**src/rtl/gf_serial_mult.sv**
```systemverilog
// gf_serial_mult -- bit-serial GF(2^M) multiplier, MSB-first, one multiplier
// bit per clock.
//
// Optional feature macro: GF_MULT_ACC_EN.
//   When it is defined, the block adds an in_acc_clr port and an M-bit
//   accumulator. Each result is XORed into the accumulator.
//
// Parameters
//   M     field degree, which is also the operand and result width (2..32)
//   POLY  low M bits of the field polynomial; the x^M term is implicit
//
// Ports
//   clk         clock; all state updates on the rising edge
//   reset_      asynchronous active-low reset
//   in_valid    operand pair present
//   in_ready    operands accepted this cycle (high only in IDLE)
//   in_a/in_b   multiplicand / multiplier
//   in_acc_clr  start this operation from a zero accumulator (GF_MULT_ACC_EN only)
//   out_valid   result present (high only in DONE)
//   out_ready   consumer takes the result
//   out_y       product; zero outside DONE
//   busy        high in RUN or DONE
//
// state | meaning
// ------+---------------------------------------------------------------
// IDLE  | waiting for operands; in_ready high
// RUN   | M shift-reduce-add steps, multiplier bit r_cnt is consumed
// DONE  | result held on out_y until out_ready
module gf_serial_mult #(
  parameter int              M    = 8,
  parameter logic [M-1:0]    POLY = 8'h1D
) (
  input  logic         clk,
  input  logic         reset_,
  input  logic         in_valid,
  output logic         in_ready,
  input  logic [M-1:0] in_a,
  input  logic [M-1:0] in_b,
`ifdef GF_MULT_ACC_EN
  input  logic         in_acc_clr,
`endif
  output logic         out_valid,
  input  logic         out_ready,
  output logic [M-1:0] out_y,
  output logic         busy
);

  localparam int CW = $clog2(M);

  typedef enum logic [1:0] {S_IDLE, S_RUN, S_DONE} state_t;

  state_t         r_state;
  logic [M-1:0]   r_a;
  logic [M-1:0]   r_b;
  logic [M-1:0]   r_p;
  logic [CW-1:0]  r_cnt;
  logic           r_in_ready;
  logic           r_out_valid;
  logic           r_busy;
  logic [M-1:0]   r_out_y;

  logic [M-1:0]   w_p_next;
  logic [M-1:0]   w_result;

  // Horner step: multiply the partial product by x, reduce by the field
  // polynomial when x^M would appear, then add a if the current bit of b is set.
  assign w_p_next = {r_p[M-2:0], 1'b0}
                  ^ (r_p[M-1]   ? POLY : '0)
                  ^ (r_b[r_cnt] ? r_a  : '0);

`ifdef GF_MULT_ACC_EN
  logic [M-1:0]   r_acc;
  logic           r_clr;
  assign w_result = (r_clr ? '0 : r_acc) ^ w_p_next;
`else
  assign w_result = w_p_next;
`endif

  always_ff @(posedge clk or negedge reset_) begin
    if (!reset_) begin
      r_state     <= S_IDLE;
      r_a         <= '0;
      r_b         <= '0;
      r_p         <= '0;
      r_cnt       <= '0;
      r_in_ready  <= 1'b1;
      r_out_valid <= 1'b0;
      r_busy      <= 1'b0;
      r_out_y     <= '0;
`ifdef GF_MULT_ACC_EN
      r_acc       <= '0;
      r_clr       <= 1'b0;
`endif
    end else begin
      case (r_state)
        S_IDLE: begin
          if (in_valid) begin
            r_a        <= in_a;
            r_b        <= in_b;
            r_p        <= '0;
            r_cnt      <= CW'(M - 1);
`ifdef GF_MULT_ACC_EN
            r_clr      <= in_acc_clr;
`endif
            r_state    <= S_RUN;
            r_in_ready <= 1'b0;
            r_busy     <= 1'b1;
          end
        end
        S_RUN: begin
          r_p <= w_p_next;
          if (r_cnt == '0) begin
            // The result is registered on the last step, so out_y is valid
            // in the same cycle that out_valid rises.
            r_state     <= S_DONE;
            r_out_valid <= 1'b1;
            r_out_y     <= w_result;
          end else begin
            r_cnt <= r_cnt - 1'b1;
          end
        end
        S_DONE: begin
          if (out_ready) begin
`ifdef GF_MULT_ACC_EN
            r_acc       <= r_out_y;
`endif
            r_state     <= S_IDLE;
            r_out_valid <= 1'b0;
            r_out_y     <= '0;
            r_busy      <= 1'b0;
            r_in_ready  <= 1'b1;
          end
        end
        default: begin
          r_state     <= S_IDLE;
          r_out_valid <= 1'b0;
          r_out_y     <= '0;
          r_busy      <= 1'b0;
          r_in_ready  <= 1'b1;
        end
      endcase
    end
  end

  assign in_ready  = r_in_ready;
  assign out_valid = r_out_valid;
  assign out_y     = r_out_y;
  assign busy      = r_busy;

endmodule
```
**config.mk**
```make
export PLATFORM = ihp-sg13g2
export DESIGN_NAME = gf_serial_mult
export DESIGN_NICKNAME = d
export VERILOG_FILES = /design/src/rtl/gf_serial_mult.sv
export SDC_FILE = /design/constraint.sdc
export NUM_CORES = 1
export LEC_CHECK = 0
export ABC_AREA = 1
export BUFFER_PORTS_ARGS = -buffer_cell sg13g2_buf_2
export CORE_MARGIN = 25
export CORE_UTILIZATION = 55
export CTS_CLUSTER_DIAMETER = 100
export CTS_CLUSTER_SIZE = 4
export DETAILED_ROUTE_END_ITERATION = 10
export PLACE_DENSITY = 0.89
export REMOVE_ABC_BUFFERS = 1
export SYNTH_ARGS = -nofsm -noshare
export SYNTH_HDL_FRONTEND = slang
export SYNTH_SLANG_ARGS = --single-unit
export TNS_END_PERCENT = 50
```
**constraint.sdc**
```tcl
create_clock -name clk -period 2.4 [get_ports clk]
set_input_delay 0 -clock clk [delete_from_list [all_inputs] [get_ports clk]]
set_output_delay 0 -clock clk [all_outputs]
set_load 0.1 [all_outputs]
```
# == After elaboration in Yosys (flattened, before gate mapping) ==
# Cells that the tools add are included.
# word_totals
reg_bits,40
output_inout_bits,11
in_bits,20
# op_classes
n_mux,24
order_cmp,1
addsub,1
eq_ne,6
n_reduce_logical,9
bitwise_logic,4
# ops
op,count
two-way mux 8 bit,4
case mux 8 bit (3 select lines),1
case mux 8 bit (2 select lines),1
AND reduction 3 bit,4
case mux 1 bit (3 select lines),3
inequality test 2 bit (second input constant),4
XOR 8 x 5 -> 8 bit,1
XOR 8 bit,1
two-way mux 1 bit,6
two-way mux 2 bit,3
two-way mux 3 bit,2
case mux 2 bit (3 select lines),1
case mux 3 bit (2 select lines),1
two-way mux 5 bit,1
< comparator 3 x 4 -> 1 bit (second input constant),1
AND reduction 2 bit,2
binary-select mux 1 bit (select 3 bit),1
logical NOT 3 bit,1
subtractor 3 x 1 -> 3 bit (second input constant),1
== test 2 x 1 -> 1 bit (second input constant),1
== test 2 bit (second input constant),1
logical NOT 2 bit,1
inverter 1 bit,2
nonzero test 2 bit,1

# == Depth between registers and ports, before layout ==
# Gate-level depths: netlist of run 1.
# depth
ltp_word,6
ltp_mapped,12

# == Worst setup path after synthesis of run 1 ==
# No wires, ideal clock.
# synth_timing
path_type,register -> register
start,register r_cnt[2]
end,"register r_out_y[6], in the netlist out_y[6]"
setup_time_ns,0.119
path_slack_ns,1.425
period_less_slack_ns,0.975
n_path_buf,1
stages_incl_launch_ff,12
arrival_time_ns,0.856
path_cell_list,dfrbpq_1 > nand2b_1 > nand2_2 > nand2_2 > nand2_2 > nand2_2 > buf_8 > nand2_2 > nand2_1 > nand2_1 > nand3_1 > nand2_1
# synth_via
elab_chain_len,6
elab_cells_between_ends,9
classes_between,eq/ne: 1; mux: 5; bitwise: 1; reduce/logical: 2
# synth_rtl
element,line,rtl
"start, declared",56,logic [CW-1:0] r_cnt;
"start signal, assigned",101,r_cnt <= CW'(M - 1);
"start signal, assigned",119,r_cnt <= r_cnt - 1'b1;
binary-select mux 1 bit (select 3 bit),69,^ (r_b[r_cnt] ? r_a : '0);
two-way mux 1 bit (implied by the code),69,
two-way mux 8 bit,69,
XOR 8 bit,69,
two-way mux 8 bit,112,if (r_cnt == '0) begin
case mux 8 bit (3 select lines),95,case (r_state)
"end signal, assigned",117,r_out_y <= w_result;
"end, declared",60,logic [M-1:0] r_out_y;
# Several ways; a longest one is shown, not always the timed one. The select of a mux whose other input is x is not followed.
# A chain may end at the register's enable or synchronous reset.

# == Worst setup path in the final report of run 1 ==
# layout_timing
start,register r_cnt[1]
end,"register r_out_y[7], in the netlist out_y[7]"
# The elaborated chain is that of the path after synthesis.

==> results of run 1 <==
cell type report:
type,instances,area (sq um)
fillers,273,1733
clock buffers,9,130.6
flip-flops and latches,40,1960
inverters,25,152.4
repair buffers,62,667.7
multi-input cells,132,1272
cells in the mapped netlist, types with 3 or more instances:
cell,number,area (sq um)
nand2_2,7,76.20
inv_2,3,21.77
xor2_1,3,43.55
o21ai_1,15,136.1
nor2_2,3,32.66
inv_1,20,108.9
dfrbpq_1,40,1960
a21oi_1,5,45.36
nor2_1,4,29.03
mux2_1,13,235.9
nand3_1,17,154.2
nand2_1,54,391.9
buf_1,3,21.77
state kept, by name (all words and copies together), names as in the netlist, 2 cells and up:
register / flops
out_y: 8
r_a: 8
r_b: 8
r_p: 8
r_cnt: 3
r_state: 2
worst min path at each step:
stage	slack (ps)	from	depth (start not counted)	endpoint
floorplan	100	reset_	0	busy
global placement	180	in_b[0]	3	r_b[0]
detailed placement	180	in_b[0]	3	r_b[0]
CTS	3	reset_	1	r_cnt[1]
global route	70	in_valid	3	in_ready
finish	80	in_valid	3	in_ready
through the flow:
stage	instance area (sq um)	hold WS [ps]	util [%]	power, mW	instances
after floorplan	3384	97.01	-	2.274	197
after global placement	3758	176.1	63.53	2.499	241
after detailed placement	3758	181.2	63.53	2.541	241
after CTS	4166	2.761	70.43	2.836	267
after global routing	4182	65.19	70.71	2.996	268
final	4182	84.19	70.71	2.819	268
repair_timing:
action                    in CTS  in global routing
hold buffers                  17                  1
resized for setup              0                  0
hold endpoints to repair      17                  3
worst min-delay path, stage by stage:
cell,delay [ps]
buf_2,70
nand3b_1,130
o21ai_1,70
power by group:
part	internal, mW	switching [mW]	total, mW
Combinational	0.367	0.713	1.08
Clock	0.137	0.138	0.275
Sequential	1.33	0.132	1.46
Total	1.84	0.983	2.82
kinds of logic (layout without fill, tap and decap cells):
kind of cell / count (synthesis) / count (layout) / share of synthesized area [%]
AND/OR/NAND/NOR: 92 / 92 / 22.11
flip-flops: 40 / 40 / 56.99
buffers and inverters: 30 / 96 / 6.016
AO/OA/AOI/OAI: 24 / 24 / 6.753
multiplexers: 13 / 13 / 6.860
XOR/XNOR: 3 / 3 / 1.267
per-layer routing:
metal   part of all wire, %  global-route usage, %  up-vias
Metal1                    -                      -      817
Metal2                   53                  12.29      640
Metal3                   45                  8.160       22
Metal4                  1.6                      0        0
Metal5                    0                      0        -
==> results.sh, run 1 <==
export IMPL_fp_row_count=20
export IMPL_worst_setup_path_type="reg2reg"
export IMPL_ys_flop_type="dfrbpq_1"
export IMPL_dp_slack_ps=1253
export IMPL_crit_path_top_delay_cell="dfrbpq_1"
export IMPL_synth_area_per_cell_sq_um=17.02
export IMPL_cp_cell_sequence="nor2_2, nand2_1, inv_1, nand2_1, nand2_2, buf_1, inv_1, nand2_1, nand2_1"
export IMPL_slew_headroom_pct=84.92
export IMPL_layout_common_cells="nand2_1, dfrbpq_1, buf_2, inv_1, dlygate4sd3_1"
export IMPL_cpPeakStageDelay_ps=230
export IMPL_grt_usage_pct=4.994
export IMPL_skew_ps=4.756
export IMPL_period_share_pct=48.14
export IMPL_power_density_nw_per_um2=674.1
export IMPL_syn_instance_count=202
export IMPL_die_h_um=129.1
export IMPL_io_buffers=30
export IMPL_fmax_mhz=865.6
export IMPL_reg2reg_depth=9
export IMPL_grt_overflow=0
export IMPL_wl_metal3_um=2534
export IMPL_max_vdd_ir_drop_uv=6380
export IMPL_cp_startpoint="r_cnt[1]"
export IMPL_htreeDepth=3
export IMPL_cts_root_buf="buf_4"
export IMPL_worst_slack_ps=1245
export IMPL_rsz0062_at_grt="no"
export IMPL_drt_wl_total_um=5636
export IMPL_cts_tree="done"
export IMPL_netlist_area_sq_um=3438
export IMPL_critPathMostFrequentCell="nand2_1"
export IMPL_status="completed"
export IMPL_seq_area_frac_synth_pct=56.99
export IMPL_vias_per_cell=5.519
export IMPL_postCtsSetupBuffers=0
export IMPL_min_period_ps=1155
export IMPL_worstReg2RegEnd="out_y[7]"
export IMPL_cts_max_path_buffers=2
export IMPL_layout_commonest_cell="nand2_1"
export IMPL_start_util_pct=58.13
export IMPL_hpwl_um=4393
export IMPL_ys_seq_elements=40
export IMPL_diodes=0
export IMPL_cts_num_sinks=40
export IMPL_arrival_ps=1250
export IMPL_ant_nets=0
export IMPL_num_tap_cells=0
export IMPL_required_ps=2500
export IMPL_dieWidth_um=129.1
export IMPL_power_leakage_nw=136.6
export IMPL_r2r_start="r_cnt[1]"
export IMPL_setup_tns_final_ps=0
export IMPL_coreArea_sq_um=5915
export IMPL_hold_viol=0
export IMPL_drtPass1Iterations=4
export IMPL_cts_made_buffers=9
export IMPL_min_path_type="in2reg"
export IMPL_final_max_slew_viol_count=0
export IMPL_wl_metal2_um=3011
export IMPL_areaGrowthSynthToFinish_pct=21.64
export IMPL_place_congestion=0.4623
export IMPL_r2r_slack_ps=1240
export IMPL_setup_violations_final=0
export IMPL_cp_end_kind="register"
export IMPL_worst_pin_slew_ps=378.2
export IMPL_path_depth=9
export IMPL_drc=0
export IMPL_clk_pin_slew_ps=40
export IMPL_ys_types=23
export IMPL_grt_pass1_vias=1576
export IMPL_cap_violations=0
export IMPL_path_delay_family="simple AND/OR/NAND/NOR gates"
export IMPL_drv_fanout=0
export IMPL_drt_iter0_drc=69
export IMPL_metal4_length_um=90
export IMPL_critPathLaunchType="register"
export IMPL_crit_buf_inv=3
export IMPL_grt_max_degree=9
export IMPL_crit_path_end="out_y[7]"
export IMPL_final_nets=290
export IMPL_clock_latency_ps=220
export IMPL_antenna_found_initial=0
export IMPL_grt_pass1_wl_um=9086
export IMPL_wl_per_cell_um=21.03
export IMPL_io_pins=31
export IMPL_path_max_fanout=8
export IMPL_drive_gt1_share_pct=21.27
export IMPL_synth_warnings=1
export IMPL_die_area_sq_um=16660
export IMPL_vias=1479
No activity file was read; power rests on OpenSTA's default activity.
==> run 2, diff against run 1 <==
Clock period 2.4 ns to 1.1 ns, I/O delays scaled along.
==> run 2 against run 1 <==
Compared with the run above: sequential cell count unchanged; via count is 2.6% higher; sequential share of layout area is 0.91 points lower; die area unchanged; design area rose by 2.3%; wire length rose by 9.1%; utilization grew 1.6 points; clock-buffer cell count did not move; combinational power is 150% higher.
==> results.sh, run 2 (synthesis gave the netlist of run 1 again) <==
export IMPL_vias=1518
export IMPL_cts_root_buf="buf_4"
export IMPL_htreeDepth=3
export IMPL_layout_common_cells="nand2_1, dfrbpq_1, buf_2, inv_1"
export IMPL_wl_metal3_um=2617
export IMPL_cts_num_sinks=40
export IMPL_cts_max_path_buffers=2
export IMPL_hold_end="r_state[1]"
export IMPL_setup_violations_final=0
export IMPL_die_h_um=129.1
export IMPL_antenna_found_initial=0
export IMPL_arrival_ps=1140
export IMPL_cp_end_kind="register"
export IMPL_cap_violations=0
export IMPL_io_pins=31
export IMPL_hpwl_um=4574
export IMPL_hold_path_depth=3
export IMPL_required_ps=1180
export IMPL_path_max_fanout=8
export IMPL_slew_headroom_pct=85.23
export IMPL_rsz0062_at_grt="yes"
export IMPL_wl_metal2_um=3472
export IMPL_drv_fanout=0
export IMPL_hold_viol=0
export IMPL_min_path_type="in2reg"
export IMPL_io_buffers=30
export IMPL_power_leakage_nw=132.0
export IMPL_cts_tree="done"
export IMPL_stdcell_count=272
export IMPL_vias_per_cell=5.581
export IMPL_ant_nets=0
export IMPL_worstReg2RegEnd="r_p[2]"
export IMPL_r2r_start="r_cnt[2]"
export IMPL_r2r_slack_ps=40
export IMPL_drtPass1Iterations=4
export IMPL_die_area_sq_um=16660
export IMPL_metal4_length_um=61
export IMPL_clock_latency_ps=220
export IMPL_hold_start="out_ready"
export IMPL_min_period_ps=1061
export IMPL_fmax_mhz=942.9
export IMPL_grt_pass1_wl_um=9482
export IMPL_grt_overflow=0
export IMPL_dieWidth_um=129.1
export IMPL_cts_made_buffers=9
export IMPL_drt_iter0_drc=93
export IMPL_drt_wl_total_um=6151
export IMPL_worst_pin_slew_ps=370.3
export IMPL_areaGrowthSynthToFinish_pct=24.38
export IMPL_clk_pin_slew_ps=40
export IMPL_drc=0
export IMPL_period_share_pct=96.41
export IMPL_worst_setup_path_type="reg2reg"
export IMPL_fillers=269
export IMPL_drive_gt1_share_pct=26.84
export IMPL_fp_row_count=20
export IMPL_critPathLaunchType="register"
export IMPL_grt_usage_pct=5.280
export IMPL_coreArea_sq_um=5915
export IMPL_start_util_pct=58.13
export IMPL_layout_commonest_cell="nand2_1"
export IMPL_num_tap_cells=0
export IMPL_dp_cells=244
export IMPL_max_vdd_ir_drop_uv=19000
export IMPL_p_total_mw=6.464
export IMPL_final_max_slew_viol_count=0
export IMPL_reg2reg_depth=11
export IMPL_status="completed"
export IMPL_wl_per_cell_um=22.61
export IMPL_place_congestion=0.4660
export IMPL_diodes=0
export IMPL_final_nets=294
export IMPL_grt_pass1_vias=1564
export IMPL_grt_max_degree=9
export IMPL_skew_ps=4.109
export IMPL_power_density_nw_per_um2=1512
==> run 2: changes by cell type in the layout (fill, tap and decap cells not counted), sizes merged <==
| cell | change |
|---|---|
| buf | +5 |
| dlygate4sd3 | -1 |
==> run 2: through the flow <==
stage          instance area [sq um]  setup slack [ps]  hold slack [ps]  TNS, ps  utilization (%)
2_1_floorplan                   3384            -229.8            97.01    -2664                -
3_3_place_gp                    3816             53.33            176.9        0            64.51
3_5_place_dp                    3816            -16.51            184.7   -19.00            64.51
4_1_cts                         4226             7.525            5.928        0            71.44
5_1_grt                         4277            -28.34            14.00   -122.4            72.30
6_report                        4277             39.44            14.97        0            72.30
==> run 2: worst max-delay path by stage <==
stage | cells after the start | startpoint | slack, ps | to
6_report | 11 | r_cnt[2] | 40 | r_p[2]
5_1_grt | 11 | r_cnt[2] | -30 | r_p[2]
4_1_cts | 12 | r_cnt[1] | 8 | out_y[0]
3_5_place_dp | 11 | r_cnt[2] | -20 | r_p[2]
3_3_place_gp | 11 | r_cnt[2] | 50 | out_y[0]
2_1_floorplan | 4 | r_state[1] | -230 | r_cnt[1]
==> run 2: report_power, final <==
| group | switching (mW) | internal, mW |
|---|---|---|
| sequential | 0.297 | 2.92 |
| clock | 0.300 | 0.299 |
| combinational | 1.68 | 0.975 |
| total | 2.27 | 4.19 |
==> run 2: what timing repair did <==
action,CTS,global route
endpoints found under the hold margin,18,0
pin swaps,0,2
endpoints found under the setup margin,2,14
gates cloned,0,0
gates resized for setup,1,11
setup buffers,0,2
hold buffers,17,0
==> run 2: cell type report <==
cell class	count	area, sq um	area share, %
clock buffers	9	130.6	3.055
flip-flops and latches	40	1965	45.95
inverters	25	152.4	3.564
multi-input cells	132	1305	30.50
repair buffers	66	723.9	16.93
==> run 2: worst max-delay path: stages, from the launching register on <==
cell      delay (ps)
dfrbpq_2         230
inv_4             40
nand2_2           30
nand3_1           80
nand2_2           50
nand2_2           50
nand2_2           70
buf_8             90
nand2_1           50
nand2b_1          60
nand3_1          100
o21ai_1           70
==> run 2: per-layer routing <==
metal	vias up	share of wire, %	track usage, %
Metal1	821	-	-
Metal2	683	56	13.55
Metal3	14	43	8.204
Metal4	0	0.99	0
Metal5	-	0	0
==> run 3, diff against run 2 <==
Clock period 1.1 ns to 1.3 ns, I/O delays scaled along.
==> run 3 against run 2 <==
Compared with the run above: utilization fell by 1.6 points; sequential cell count stayed put; sequential share of layout area grew 0.89 points; critical endpoint is now out_y[1]; via count decreased by 4.9%.
==> results.sh, run 3 (synthesis gave the netlist of run 1 again) <==
export IMPL_power_leakage_nw=140.6
export IMPL_htreeDepth=3
export IMPL_cts_root_buf="buf_4"
export IMPL_dp_slack_ps=143.8
export IMPL_io_pins=31
export IMPL_grt_overflow=0
export IMPL_diodes=0
export IMPL_layout_commonest_cell="nand2_1"
export IMPL_cpPeakStageDelay_ps=280
export IMPL_worst_setup_path_type="reg2reg"
export IMPL_clockPowerShare_pct=9.7
export IMPL_fmax_mhz=853.8
export IMPL_stdcell_count=268
export IMPL_placed_area_sq_um=3759
export IMPL_vias_per_cell=5.384
export IMPL_fillers=265
export IMPL_regArea_sq_um=1960
export IMPL_drt_iter0_drc=93
export IMPL_crit_path_top_delay_cell="dfrbpq_1"
export IMPL_layout_common_cells="nand2_1, dfrbpq_1, buf_2, inv_1, dlygate4sd3_1"
export IMPL_clk_pin_slew_ps=40
export IMPL_combPwrFrac_pct=38.6
export IMPL_cts_tree="done"
export IMPL_vias=1443
export IMPL_drive_gt1_share_pct=21.64
export IMPL_cts_max_path_buffers=2
export IMPL_coreArea_sq_um=5915
export IMPL_finish_instance_area_sq_um=4184
export IMPL_drc=0
export IMPL_seq_power_share_pct=51.7
export IMPL_ant_nets=0
export IMPL_grt_usage_pct=5.168
export IMPL_drt_wl_total_um=5809
export IMPL_dieWidth_um=129.1
export IMPL_max_vdd_ir_drop_uv=8647
export IMPL_power_density_nw_per_um2=1250
export IMPL_drtPass1Iterations=4
export IMPL_switchingPower_mw=1.833
export IMPL_cap_violations=0
export IMPL_cp_cell_sequence="inv_4, nand2_1, nand3_1, nand2_2, nand2_2, nand2_2, buf_2, nand3_1, nand2_1, nand3_1, nand2_1"
export IMPL_hold_slack_ps=51.23
export IMPL_final_max_slew_viol_count=0
export IMPL_required_ps=1400
export IMPL_min_path_type="in2reg"
export IMPL_period_share_pct=90.09
export IMPL_min_period_ps=1171
export IMPL_critPathLaunchType="register"
export IMPL_grt_pass1_wl_um=9252
export IMPL_fp_row_count=20
export IMPL_wl_per_cell_um=21.68
export IMPL_drv_fanout=0
export IMPL_postCtsSetupBuffers=0
export IMPL_skew_ps=2.816
export IMPL_final_nets=290
export IMPL_path_max_fanout=8
export IMPL_antenna_found_initial=0
export IMPL_areaGrowthSynthToFinish_pct=21.69
export IMPL_power_internal_mw=3.398
export IMPL_grt_max_degree=9
export IMPL_die_area_sq_um=16660
export IMPL_worst_pin_slew_ps=385.9
export IMPL_rsz0062_at_grt="no"
export IMPL_hpwl_um=4399
export IMPL_status="completed"
export IMPL_cp_end_kind="register"
export IMPL_num_tap_cells=0
export IMPL_cts_num_sinks=40
export IMPL_worst_slack_ps=128.8
export IMPL_die_h_um=129.1
export IMPL_grt_pass1_vias=1504
export IMPL_power_switching_share_pct=35.04
export IMPL_multi_input_area_sq_um=1272
export IMPL_io_buffers=30
export IMPL_clock_latency_ps=220
export IMPL_arrival_ps=1280
export IMPL_dp_cells=241
export IMPL_place_congestion=0.4681
export IMPL_cts_made_buffers=9
export IMPL_slew_headroom_pct=84.61
export IMPL_start_util_pct=58.13
export IMPL_setup_violations_final=0
export IMPL_hold_viol=0
-- run 3: cell types whose count changed in the layout (fill, tap and decap cells not counted) --
cell and delta:
buf_1 -2, dfrbpq_1 +3, buf_2 -1, nand2_2 -9
dfrbpq_2 -3, buf_8 -2, dlygate4sd3_1 +1, nand2_1 +9
-- run 3: final timing paths --
check / startpoint / endpoint / slack, ps / depth (start not counted)
setup / recovery: r_cnt[2] / out_y[1] / 130 / 11
hold / removal: in_valid / in_ready / 50 / 3
setup reg to reg: r_cnt[2] / out_y[1] / 130 / 11
hold reg to reg: out_y[0] / out_y[0] / 290 / 2
max in group asynchronous: reset_ / r_b[3] / 510 / 4
min in group asynchronous: reset_ / r_p[1] / 370 / 2
-- run 3: final cells by class --
| class | instances | share of cell area [%] |
|---|---|---|
| inverter | 25 | 3.643 |
| clock buffer | 9 | 3.122 |
| timing repair buffer | 62 | 16.00 |
| multi-input combinational | 132 | 30.40 |
| sequential | 40 | 46.83 |
-- run 3: layer usage --
| metal | GRT usage (%) | routed length (um) | part of all wire [%] |
|---|---|---|---|
| Metal2 | 14.03 | 3223 | 55 |
| Metal5 | 0 | 7 | 0.12 |
| Metal3 | 7.438 | 2438 | 42 |
| Metal4 | 0 | 140 | 2.4 |
-- run 3: metrics by stage --
| step | TNS, ps | power (mW) | utilization [%] |
|---|---|---|---|
| finish | 0 | 5.231 | 70.74 |
| global route | 0 | 5.544 | 70.74 |
| CTS | 0 | 5.256 | 70.46 |
| detailed placement | 0 | 4.699 | 63.56 |
| global placement | 0 | 4.613 | 63.56 |
| floorplan | -37.57 | 4.198 | - |
-- run 3: timing repair --
item	4_1_cts	5_1_grt
resized for setup	0	0
hold endpoints to repair	17	3
hold buffers	17	1
-- run 3: power groups by stage --
stage | clock network [mW] | logic [mW] | registers [mW]
floorplan | 0 | 1.12 | 3.08
global placement | 0 | 1.90 | 2.71
detailed placement | 0 | 1.97 | 2.73
CTS | 0.524 | 2.02 | 2.71
global route | 0.579 | 2.21 | 2.75
finish | 0.508 | 2.02 | 2.70
-- run 3: worst max-delay path, delay by kind of cell (launching register included) --
family / cells / cell delay (ps)
AND/OR/NAND/NOR: 9 / 580
flip-flops: 1 / 280
buffers and inverters: 2 / 190
